==> config.mk <==
export PLATFORM = asap7
export DESIGN_NAME = edsac_mcu_stage
export DESIGN_NICKNAME = d
export VERILOG_FILES = /design/src/rtl/edsac_mcu_stage_pkg.sv /design/src/rtl/edsac_mcu_stage.sv
export SDC_FILE = /design/constraint.sdc
export NUM_CORES = 1
export LEC_CHECK = 0
export BUFFER_PORTS_ARGS = -buffer_cell BUFx2_ASAP7_75t_R
export CORE_MARGIN = 1.2
export CORE_UTILIZATION = 38
export CORNER = BC
export DETAILED_ROUTE_END_ITERATION = 16
export PLACE_DENSITY_LB_ADDON = 0.08
export SYNTH_ARGS = -nofsm -noshare
export SYNTH_HDL_FRONTEND = slang
export SYNTH_SLANG_ARGS = --single-unit
==> constraint.sdc <==
# times in ps, capacitances in fF
create_clock -name clk -period 260 [get_ports clk]
set_clock_uncertainty 20 [all_clocks]
set_input_delay 65 -clock clk [delete_from_list [all_inputs] [get_ports clk]]
set_output_delay 65 -clock clk [all_outputs]
set_load 10 [all_outputs]
==> src/rtl/edsac_mcu_stage_pkg.sv <==
// Shared control-section definitions: main-control state encoding and the
// sequence control tank width.
package edsac_mcu_stage_pkg;

   localparam int SCT_W = 10;

   typedef enum logic [1:0] {
      ST_STOPPED = 2'd0,
      ST_S1_REQ  = 2'd1,
      ST_S1_INC  = 2'd2,
      ST_S2_EXEC = 2'd3
   } mcu_state_e;

endpackage

==> src/rtl/edsac_mcu_stage.sv <==
// Main control stage sequencer: alternates order fetch (stage 1) and order
// execution (stage 2) on minor-cycle boundaries, and owns the SCT.
//
// state      | meaning
// -----------+-----------------------------------------------------------
// STOPPED    | idle; waits for the run button
// S1_REQ     | stage 1: order requested from store, waiting for order_ack
// S1_INC     | stage 1: advance sct to the next order address
// S2_EXEC    | stage 2: order executing, waiting for the end pulse
module edsac_mcu_stage
   import edsac_mcu_stage_pkg::*;
(
   input  logic             clk,
   input  logic             rst_n,
   input  logic             mc_tick,
   input  logic             start,
   input  logic             stop_req,
   input  logic             single_step,
   input  logic             order_ack,
   input  logic             ep,
   input  logic             jump,
   input  logic [SCT_W-1:0] jump_addr,
   output logic             running,
   output logic             stage1,
   output logic             stage2,
   output logic             order_req,
   output logic [SCT_W-1:0] sct,
   output logic             err_ep
);

   mcu_state_e       state_q, state_d;
   logic [SCT_W-1:0] sct_d;
   logic             ack_p_q, ack_p_d;
   logic             ep_p_q, ep_p_d;
   logic             jmp_p_q, jmp_p_d;
   logic [SCT_W-1:0] jaddr_p_q, jaddr_p_d;
   logic             err_d;
   logic             jmp_use;
   logic [SCT_W-1:0] jaddr_use;

   // A live end pulse on the exit tick overrides whatever was captured.
   assign jmp_use   = ep ? jump      : jmp_p_q;
   assign jaddr_use = ep ? jump_addr : jaddr_p_q;

   always_comb begin
      state_d   = state_q;
      sct_d     = sct;
      ack_p_d   = ack_p_q;
      ep_p_d    = ep_p_q;
      jmp_p_d   = jmp_p_q;
      jaddr_p_d = jaddr_p_q;
      err_d     = err_ep;

      unique case (state_q)
         ST_STOPPED: begin
            if (start) state_d = ST_S1_REQ;
         end
         ST_S1_REQ: begin
            if (mc_tick && (ack_p_q || order_ack)) begin
               state_d = ST_S1_INC;
               ack_p_d = 1'b0;
            end else if (order_ack) begin
               ack_p_d = 1'b1;
            end
         end
         ST_S1_INC: begin
            if (mc_tick) begin
               sct_d   = sct + SCT_W'(1);
               state_d = ST_S2_EXEC;
            end
         end
         ST_S2_EXEC: begin
            if (mc_tick && (ep_p_q || ep)) begin
               if (jmp_use) sct_d = jaddr_use;
               ep_p_d  = 1'b0;
               jmp_p_d = 1'b0;
               state_d = (stop_req || single_step) ? ST_STOPPED : ST_S1_REQ;
            end else if (ep) begin
               ep_p_d    = 1'b1;
               jmp_p_d   = jump;
               jaddr_p_d = jump_addr;
            end
         end
         default: state_d = ST_STOPPED;
      endcase

      // An out-of-place end pulse is recorded even if start arrives with it.
      if (ep && state_q != ST_S2_EXEC) err_d = 1'b1;
      else if (start)                  err_d = 1'b0;
   end

   always_ff @(posedge clk) begin
      if (!rst_n) begin
         state_q   <= ST_STOPPED;
         sct       <= '0;
         ack_p_q   <= 1'b0;
         ep_p_q    <= 1'b0;
         jmp_p_q   <= 1'b0;
         jaddr_p_q <= '0;
         err_ep    <= 1'b0;
      end else begin
         state_q   <= state_d;
         sct       <= sct_d;
         ack_p_q   <= ack_p_d;
         ep_p_q    <= ep_p_d;
         jmp_p_q   <= jmp_p_d;
         jaddr_p_q <= jaddr_p_d;
         err_ep    <= err_d;
      end
   end

   assign running   = (state_q != ST_STOPPED);
   assign stage1    = (state_q == ST_S1_REQ) || (state_q == ST_S1_INC);
   assign stage2    = (state_q == ST_S2_EXEC);
   assign order_req = (state_q == ST_S1_REQ);

endmodule
==> asap7_excerpts/config.mk <==
# From asap7/config.mk (excerpt)
# A value set with ?= is a default, which the design's own settings replace.
export DONT_USE_CELLS          = *x1p*_ASAP7* *xp*_ASAP7*
export DONT_USE_CELLS          += SDF* ICG*
export PLACE_DENSITY ?= 0.60
export MIN_ROUTING_LAYER       ?= M2
export MIN_CLK_ROUTING_LAYER   ?= M4
export MAX_ROUTING_LAYER       ?= M7
==> asap7_excerpts/tech.lef <==
# From asap7/lef/asap7_tech_1x_201209.lef (excerpt)
LAYER M2
  TYPE ROUTING ;
  DIRECTION HORIZONTAL ;
  WIDTH 0.018 ;
  PITCH 0.045 0.036 ;
END M2
LAYER M3
  TYPE ROUTING ;
  DIRECTION VERTICAL ;
  PITCH 0.036 ;
  WIDTH 0.018 ;
END M3
LAYER M4
  TYPE ROUTING ;
  DIRECTION HORIZONTAL ;
  PITCH 0.048 ;
  WIDTH 0.024 ;
END M4
LAYER M5
  TYPE ROUTING ;
  DIRECTION VERTICAL ;
  PITCH 0.048 ;
  WIDTH 0.024 ;
END M5
LAYER M6
  TYPE ROUTING ;
  DIRECTION HORIZONTAL ;
  PITCH 0.064 ;
  WIDTH 0.032 ;
END M6
LAYER M7
  TYPE ROUTING ;
  DIRECTION VERTICAL ;
  PITCH 0.064 ;
  WIDTH 0.032 ;
  TYPE ROUTING ;
  DIRECTION VERTICAL ;
END M7
# From asap7/lef/asap7sc7p5t_28_R_1x_220121a.lef (excerpt)
SITE asap7sc7p5t
  CLASS CORE ;
  SIZE 0.054 BY 0.270 ;
END asap7sc7p5t
==> asap7_excerpts/setRC.tcl <==
# From asap7/setRC.tcl (excerpt)
# kohm/um and fF/um, for estimates until the routed wires are extracted.
set_layer_rc -layer M2 -resistance 4.62311E-02 -capacitance 1.84542E-01
set_layer_rc -layer M3 -resistance 3.63251E-02 -capacitance 1.53955E-01
set_layer_rc -layer M4 -resistance 2.03083E-02 -capacitance 1.89434E-01
set_layer_rc -layer M5 -resistance 1.93005E-02 -capacitance 1.71593E-01
set_layer_rc -layer M6 -resistance 1.18619E-02 -capacitance 1.76146E-01
set_layer_rc -layer M7 -resistance 1.25311E-02 -capacitance 1.47030E-01
set_wire_rc -signal -resistance 3.23151E-02 -capacitance 1.73323E-01
set_wire_rc -clock -resistance 5.13971E-02 -capacitance 1.44549E-01
==> asap7_excerpts/cells.lib <==
/* Excerpt of the cell library that the flow read, with its values unchanged. Cells: for some kinds
   of gate, the type with the most total area after synthesis. Some cells of the worst setup path
   after layout are included. Some of that path's arcs have their delay table, with only the index
   points near the path's slews and loads. All files have the units and conditions of the first.
   Everything else is left out. */
/* asap7/lib/NLDM/asap7sc7p5t_AO_RVT_FF_nldm_211120.lib.gz */
library (asap7sc7p5t_AO_RVT_FF_nldm_211120) {
  delay_model : table_lookup;
  capacitive_load_unit (1,ff);
  leakage_power_unit : "1pW";
  time_unit : "1ps";
  voltage_unit : "1V";
  input_threshold_pct_fall : 50;
  input_threshold_pct_rise : 50;
  nom_temperature : 0;
  nom_voltage : 0.77;
  output_threshold_pct_fall : 50;
  output_threshold_pct_rise : 50;
  slew_lower_threshold_pct_fall : 10;
  slew_lower_threshold_pct_rise : 10;
  slew_upper_threshold_pct_fall : 90;
  slew_upper_threshold_pct_rise : 90;
  operating_conditions (PVT_0P77V_0C) {
    process : 1;
    temperature : 0;
    voltage : 0.77;
  }
  cell (AOI221x1_ASAP7_75t_R) {
    area : 0.20412;
    leakage_power () {
      value : 61.2019;
    }
    pin (Y) {
      direction : output;
      function : "(!A1 * !B1 * !C) + (!A1 * !B2 * !C) + (!A2 * !B1 * !C) + (!A2 * !B2 * !C)";
    }
    pin (A1) {
      direction : input;
      capacitance : 0.975663;
    }
    pin (A2) {
      direction : input;
      capacitance : 0.929709;
    }
    pin (B1) {
      direction : input;
      capacitance : 0.978058;
    }
    pin (B2) {
      direction : input;
      capacitance : 0.937198;
    }
    pin (C) {
      direction : input;
      capacitance : 0.953341;
    }
  }
}
/* asap7/lib/NLDM/asap7sc7p5t_INVBUF_RVT_FF_nldm_220122.lib.gz */
library (asap7sc7p5t_INVBUF_RVT_FF_nldm_211120) {
  lu_table_template (delay_template_7x7_x1) {
    variable_1 : input_net_transition;
    variable_2 : total_output_net_capacitance;
  }
  cell (BUFx2_ASAP7_75t_R) {
    area : 0.0729;
    pin (Y) {
      direction : output;
      function : "A";
      timing () {
        related_pin : "A";
        timing_sense : positive_unate;
        timing_type : combinational;
        cell_rise (delay_template_7x7_x1) {
          index_1 ("10, 20, 40");
          index_2 ("5.76, 11.52, 23.04");
          values ( \
            "20.7855, 28.5441, 43.7948", \
            "23.4934, 31.2509, 46.5124", \
            "27.2907, 35.1222, 50.3904" \
          );
        }
      }
    }
    pin (A) {
      direction : input;
      capacitance : 0.577042;
    }
  }
  cell (BUFx3_ASAP7_75t_R) {
    area : 0.08748;
    pin (Y) {
      direction : output;
      function : "A";
      timing () {
        related_pin : "A";
        timing_sense : positive_unate;
        timing_type : combinational;
        cell_rise (delay_template_7x7_x1) {
          index_1 ("20, 40, 80");
          index_2 ("5.76, 11.52, 23.04");
          values ( \
            "20.3944, 25.6585, 35.9459", \
            "24.0605, 29.4169, 39.6587", \
            "28.8689, 34.2457, 44.549" \
          );
        }
      }
    }
    pin (A) {
      direction : input;
      capacitance : 0.693513;
    }
  }
  cell (INVx1_ASAP7_75t_R) {
    area : 0.04374;
    leakage_power () {
      value : 32.6162;
    }
    pin (Y) {
      direction : output;
      function : "!A";
    }
    pin (A) {
      direction : input;
      capacitance : 0.683716;
    }
  }
}
/* asap7/lib/NLDM/asap7sc7p5t_OA_RVT_FF_nldm_211120.lib.gz */
library (asap7sc7p5t_OA_RVT_FF_nldm_211120) {
  cell (OA211x2_ASAP7_75t_R) {
    area : 0.11664;
    leakage_power () {
      value : 109.87;
    }
    pin (Y) {
      direction : output;
      function : "(A1 * B * C) + (A2 * B * C)";
    }
    pin (A1) {
      direction : input;
      capacitance : 0.541166;
    }
    pin (A2) {
      direction : input;
      capacitance : 0.570419;
    }
    pin (B) {
      direction : input;
      capacitance : 0.437017;
    }
    pin (C) {
      direction : input;
      capacitance : 0.447261;
    }
  }
}
/* asap7/lib/NLDM/asap7sc7p5t_SIMPLE_RVT_FF_nldm_211120.lib.gz */
library (asap7sc7p5t_SIMPLE_RVT_FF_nldm_250407) {
  lu_table_template (delay_template_7x7) {
    variable_1 : input_net_transition;
    variable_2 : total_output_net_capacitance;
  }
  cell (AND2x2_ASAP7_75t_R) {
    area : 0.08748;
    cell_leakage_power : 91.3895;
    leakage_power () {
      value : 91.3895;
    }
    pin (Y) {
      direction : output;
      function : "(A * B)";
    }
    pin (A) {
      direction : input;
      capacitance : 0.565527;
    }
    pin (B) {
      direction : input;
      capacitance : 0.577011;
    }
  }
  cell (XOR2x2_ASAP7_75t_R) {
    area : 0.16038;
    pin (Y) {
      direction : output;
      function : "(A * !B) + (!A * B)";
      timing () {
        related_pin : "B";
        timing_sense : non_unate;
        timing_type : combinational;
        cell_rise (delay_template_7x7) {
          index_1 ("10, 20, 40");
          index_2 ("1.44, 2.88, 5.76");
          values ( \
            "25.3921, 28.0178, 32.4869", \
            "28.3523, 30.9757, 35.4471", \
            "32.7811, 35.3928, 39.8584" \
          );
        }
      }
    }
    pin (A) {
      direction : input;
      capacitance : 0.995826;
    }
    pin (B) {
      direction : input;
      capacitance : 1.08174;
    }
  }
}
/* asap7/lib/NLDM/asap7sc7p5t_SEQ_RVT_FF_nldm_220123.lib */
library (asap7sc7p5t_SEQ_RVT_FF_nldm_220123) {
  lu_table_template (delay_template_7x7) {
    variable_1 : input_net_transition;
    variable_2 : total_output_net_capacitance;
  }
  cell (DFFHQNx1_ASAP7_75t_R) {
    area : 0.2916;
    leakage_power () {
      value : 150.698;
    }
    pin (QN) {
      direction : output;
      function : "IQN";
      timing () {
        related_pin : "CLK";
        timing_sense : non_unate;
        timing_type : rising_edge;
        cell_rise (delay_template_7x7) {
          index_1 ("20, 40");
          index_2 ("2.88, 5.76");
          values ( \
            "46.6707, 55.7888", \
            "50.3807, 59.4977" \
          );
        }
      }
    }
    pin (CLK) {
      direction : input;
      capacitance : 0.52201;
    }
    pin (D) {
      direction : input;
      capacitance : 0.62135;
    }
    ff (IQN,IQNN) {
      clocked_on : "CLK";
      next_state : "!D";
    }
  }
}
Yosys cells after proc, flatten, opt, wreduce, memory -nomap -nowiden
Cells that the tools add are included.
{"block": "word_totals", "register_bits": 26, "latchBits": 0, "ramBits": 0, "rom_bits": 0, "inputBits": 19, "output_inout_bits": 15, "n_memories": 0}
{"block": "classes", "add_sub_neg": 1, "mul": 0, "div_mod_pow": 0, "n_lt_le_gt_ge": 0, "eq_ne": 9, "shifts": 0, "muxes": 19, "n_bitwise": 1, "reduce_logical": 18}
{"op": "2-to-1 mux 10 bit", "count": 4}
{"op": "case mux 10 bit (2 select lines)", "count": 1}
{"op": "adder 10 x 1 -> 10 bit (second input constant)", "count": 1}
{"op": "nonzero test 2 bit", "count": 5}
{"op": "2-to-1 mux 1 bit", "count": 9}
{"op": "2-to-1 mux 2 bit", "count": 4}
{"op": "case mux 2 bit (4 select lines)", "count": 1}
{"op": "AND reduction 4 bit", "count": 2}
{"op": "inequality test 2 x 1 -> 1 bit (second input constant)", "count": 3}
{"op": "inequality test 2 bit (second input constant)", "count": 3}
{"op": "AND reduction 2 bit", "count": 3}
{"op": "== test 2 bit (second input constant)", "count": 2}
{"op": "logical OR 1 bit", "count": 4}
{"op": "logical AND 1 bit", "count": 3}
{"op": "== test 2 x 1 -> 1 bit (second input constant)", "count": 1}
{"op": "zero test 2 bit", "count": 1}
{"op": "NOT 1 bit", "count": 1}

Longest topological paths before layout
{"block": "logic_depth", "depth_word": 4, "depth_mapped": 6, "depth_no_buf": 5}

Least setup slack after synthesis
No wires, ideal clock.
{"block": "synth_path", "kind": "input -> register", "startpoint": "input ep", "endpoint": "register sct[2]", "t_arrival_ps": 174.9, "required_time_ps": 230.8, "setup_slack_ps": 55.9, "cell_stages": 6, "n_path_buf": 2, "path_cell_list": "BUFx6f AOI21x1 OA21x2 BUFx2 OR4x1 AO32x1"}
{"block": "synth_between", "elab_chain_cells": 4, "word_cells_on_any_way": 10, "classes_between": "2 x eq/ne; 5 x mux; 3 x reduce/logical"}
{"element": "from (decl)", "line_no": "edsac_mcu_stage.sv:20", "text": "input logic ep,"}
{"element": "2-to-1 mux 10 bit / logical OR 1 bit (equally long branches)"}
{"element": "2-to-1 mux 10 bit / logical AND 1 bit (equally long branches)", "line_no": "edsac_mcu_stage.sv:74, edsac_mcu_stage.sv:73"}
{"element": "2-to-1 mux 10 bit / inequality test 2 x 1 -> 1 bit (equally long branches)"}
{"element": "case mux 10 bit (2 select lines) / AND reduction 4 bit (equally long branches)"}
{"element": "to (signal assigned)", "line_no": "edsac_mcu_stage.sv:103", "text": "sct <= sct_d;"}
{"element": "to (decl)", "line_no": "edsac_mcu_stage.sv:27", "text": "output logic [SCT_W-1:0] sct,"}
Parallel ways exist; a longest one is shown, timed or not. The select of a mux whose other input is x is not followed.
A chain may end at the register's enable or synchronous reset.

Worst setup path in the final report
{"block": "layout_path", "startpoint": "register state_q[0]", "endpoint": "output stage1"}
{"block": "layout_between", "elab_chain_cells": 2, "word_cells_on_any_way": 3, "classes_between": "2 x eq/ne; 1 x reduce/logical"}
{"element": "from (decl)", "line_no": "edsac_mcu_stage.sv:31", "text": "mcu_state_e state_q, state_d;"}
{"element": "from (signal assigned)", "line_no": "edsac_mcu_stage.sv:102", "text": "state_q <= state_d;"}
{"element": "== test 2 x 1 -> 1 bit / == test 2 bit (equally long branches)", "line_no": "edsac_mcu_stage.sv:113", "text": "assign stage1 = (state_q == ST_S1_REQ) || (state_q == ST_S1_INC);"}
{"element": "logical OR 1 bit *", "line_no": "edsac_mcu_stage.sv:113"}
{"element": "to (decl)", "line_no": "edsac_mcu_stage.sv:24", "text": "output logic stage1,"}
Mark *: on every way between the ends. The rest lies on a longest branch, timed or not.

Cells and area after synthesis, for the excerpt's cell types
{"cell_type": "DFFHQNx1", "count": 26, "area_um2": 7.582}
{"cell_type": "OA211x2", "count": 12, "area_um2": 1.400}
{"cell_type": "AOI221x1", "count": 6, "area_um2": 1.225}
{"cell_type": "AND2x2", "count": 13, "area_um2": 1.137}
{"cell_type": "INVx1", "count": 25, "area_um2": 1.094}
{"cell_type": "BUFx2", "count": 7, "area_um2": 0.510}
{"cell_type": "BUFx3", "count": 3, "area_um2": 0.262}
{"cell_type": "XOR2x2", "count": 1, "area_um2": 0.160}
{"cell_type": "types not in the excerpt (25)", "count": 103, "area_um2": 11.402}
{"cell_type": "total", "count": 196, "area_um2": 24.771}

Cell delays on the worst setup path of the routed design
Extracted parasitics: loads include the wires, and delays are computed at the effective capacitance, not at the whole load.
{"block": "layout_launch", "kind": "register -> output", "launch_clock_arrival_ps": 36.8}
{"cell_type": "DFFHQNx1", "arc": "CLK to QN", "edges": "rise to rise", "input_wire_delay_ps": 0.0, "in_slew_ps": 31.8, "load_fF": 3.46, "cell_delay_ps": 50.5}
{"cell_type": "BUFx3", "arc": "A to Y", "edges": "rise to rise", "input_wire_delay_ps": 0.3, "in_slew_ps": 29.8, "load_fF": 6.24, "cell_delay_ps": 22.3}
{"cell_type": "XOR2x2", "arc": "B to Y", "edges": "rise to rise", "input_wire_delay_ps": 0.7, "in_slew_ps": 16.7, "load_fF": 2.17, "cell_delay_ps": 28.6}
{"cell_type": "BUFx2", "arc": "A to Y", "edges": "rise to rise", "input_wire_delay_ps": 0.1, "in_slew_ps": 11.2, "load_fF": 10.17, "cell_delay_ps": 26.4}
{"block": "layout_capture", "t_arrival_ps": 166.9, "required_time_ps": 175.0, "setup_slack_ps": 8.1}

==> results.txt <==
power density cells - 19500 mW/mm^2
Max Fclk - 3970 MHz
Final ANT Viol Nets - 0
Die X-Extent - 10.5 um
number of global-route vias before repair - 1762
Core ar. - 62.6 um^2
final number of hold-violating endpoints - 0
final core utilization - 45.2%
clock latency on the worst-skew pair - 37 ps
post-synthesis adder-cell area fraction - 0%
post-synthesis simple-gate area fraction - 23.5%
NumNets Final - 246
largest family of logic cells by synthesized area - compound AO/OA/AOI/OAI gates
Post-Syn Instances - 196
Synth area leaders - DFFHQNx1 31%, OA211x2 5.7%, AOI221x1 4.9%, AND2x2 4.6%, OA21x2 4.5%
Most used DFF post-synth - DFFHQNx1
CP Launch Type - flop
dpl hpwl - 418 um
Longest Clk Path Bufs - 2
library cells used by synthesis - 33
critical path class - flop to output port
top cells by count, synth - 26 x DFFHQNx1, 25 x INVx1, 13 x AND2x2, 12 x AO21x1, 12 x OA211x2
CP max stage cell - DFFHQNx1
Die Height - 10.5 um
XOR/XNOR Fraction of Synth Area - 0.647%
status - complete, no violations
non-filler instance count after layout - 283
clk root buf - BUFx2
wire per inst - 1.90 um
IO Port Bufs - 33
post-route setup slack - 8.10 ps
RSZ-0062 raised after global routing - no
H-tree Lvls - 1
I/O pin count - 34
CP Cell Sequence - BUFx3 > XOR2x2 > BUFx2
Arr. time, crit path - 167 ps
largest net degree at the start of global routing - 25
Placement Setup Slack - 30.8 ps
ratio of cells with drive above 1 in the final layout - 40.4%
Initial DRT Pass Iterations - 3
VDD IR max - 0.00432 V
Lkg Pwr - 0.0168 uW
Avg Vias per Cell - 6.76
Post-Syn Nets - 215
most frequent cell after synthesis - DFFHQNx1
post-synthesis sequential area ratio - 30.6%
cell total after placement - 278
Least-Margin Pin Slew - 68.1 ps
Tot Pwr - 551 uW
CTS Sinks - 26
Final Cycle Share - 96.9%
DR DRC count - 0
Iter 0 DRT Violations - 78
CP Max Fanout - 5
first-pass GRT wire length - 837 um
global route total overflow - 0
routed wire length - 539 um
Initial Util - 39.6%
final setup fails - 0
Placement Rows - 29
post-synthesis register bit count - 26
Vias - 1913
final slew viol count - 0
die area - 110 um^2
Compound-Gate Fraction of Synth Area - 34.2%
Synth area leader - DFFHQNx1
setup_tns - 0 ps
post-layout min period - 252 ps
Syn-to-layout area delta - 14.2%
diodes inserted - 0
CP Data Required Time - 175 ps
Cell Area, Synth - 24.8 um^2
cts bufs inserted - 3
slowest stage delay, CP - 51 ps
gpl congestion - 0.557
Synth Warn # - 1
post-synth top area share - 30.6%
clock slew at reported path FFs - 32 ps
crit end category - output port
normalized max-slew margin - 78.7%
All-Layer GR Usage - 5.88%
CTS tree - built
Async SR Flop Fraction - 0%
Min-Delay Path Class - primary input to flop
Max Cap Viol - 0
CTS Hold Bufs - 0
syn avg cell area - 0.126 um^2
-- layout by cell type, fill, tap and decap left out, types with 4 or more instances in the layout --
cell type / count
DFFHQNx1: 25
AOI21x1: 6
AO21x1: 12
BUFx3: 7
OA211x2: 12
OA21x2: 11
OAI21x1: 4
AND2x2: 13
AND3x1: 4
NOR2x1: 8
BUFx2: 36
AOI221x1: 6
OR4x1: 10
NAND2x1: 8
OR3x1: 11
AO32x1: 7
INVx1: 24
-- worst max-delay path: cells and delay by family (launching register included) --
family / cells / cell delay, ps
DFF: 1 / 51
buffers and inverters: 2 / 49
xor gates and xnor gates: 1 / 29
-- through the flow --
stage	hold WS, ps	cell area [um^2]
global route	20.9	28.3
CTS	21.5	28.3
global placement	24.6	27.8
detailed placement	25.8	27.8
finish	21.4	28.3
floorplan	23.7	24.8
-- per-layer routing --
layer | vias up | GRT usage (%) | wire [um]
M1 | 762 | - | -
M2 | 1030 | 14.3 | 236
M3 | 99 | 11.0 | 242
M4 | 22 | 1.28 | 35
M5 | 0 | 2.01 | 24
M6 | 0 | 0 | 0
M7 | - | 0 | 0
-- cell type report --
type / count / area (um^2)
Tap cell: 58 / 1.69
Sequential cell: 26 / 7.60
Fill cell: 338 / 34.3
Timing Repair Buffer: 41 / 3.16
Multi-Input combinational cell: 129 / 14.4
Inverter: 26 / 1.17
Clock buffer: 3 / 0.219
-- registers in the layout, summed over array words and instances, names as in the netlist --
name and count:
ack_p_q 1, ep_p_q 1, err_ep 1, jaddr_p_q 10
jmp_p_q 1, sct 10, state_q 2
-- kinds of logic after synthesis --
group | count (synthesis)
buffers and inverters | 41
AND/OR/NAND/NOR | 61
AO/OA/AOI/OAI | 67
flip-flops | 26
XOR/XNOR | 1
-- path summary, 6_finish.rpt --
kind,start,endpoint,slack [ps],depth (start not counted)
max reg2reg,sct[0]$_SDFFE_PN0P_,sct[5]$_SDFFE_PN0P_,50,4
min reg2reg,sct[3]$_SDFFE_PN0P_,sct[3]$_SDFFE_PN0P_,28,1
min,order_ack,ack_p_q$_SDFFE_PN0P_,21,3
max,state_q[0]$_SDFFE_PN0P_,stage1,8,3
-- where the power goes --
group,total [uW],internal (uW),switching (uW),leakage (uW)
combinational,291,111,179,0.0124
sequential,198,183,15.0,0.00430
clock,62.2,15.9,46.2,0.000130
total,551,310,241,0.0168
-- repair_timing --
| item | in CTS | in global routing |
|---|---|---|
| gates cloned | 0 | 0 |
| setup buffers | 2 | 0 |
| pin swaps | 0 | 0 |
| endpoints found under the setup margin | 1 | 1 |
| resized for setup | 1 | 1 |
No activity file was read; power rests on OpenSTA's default activity.
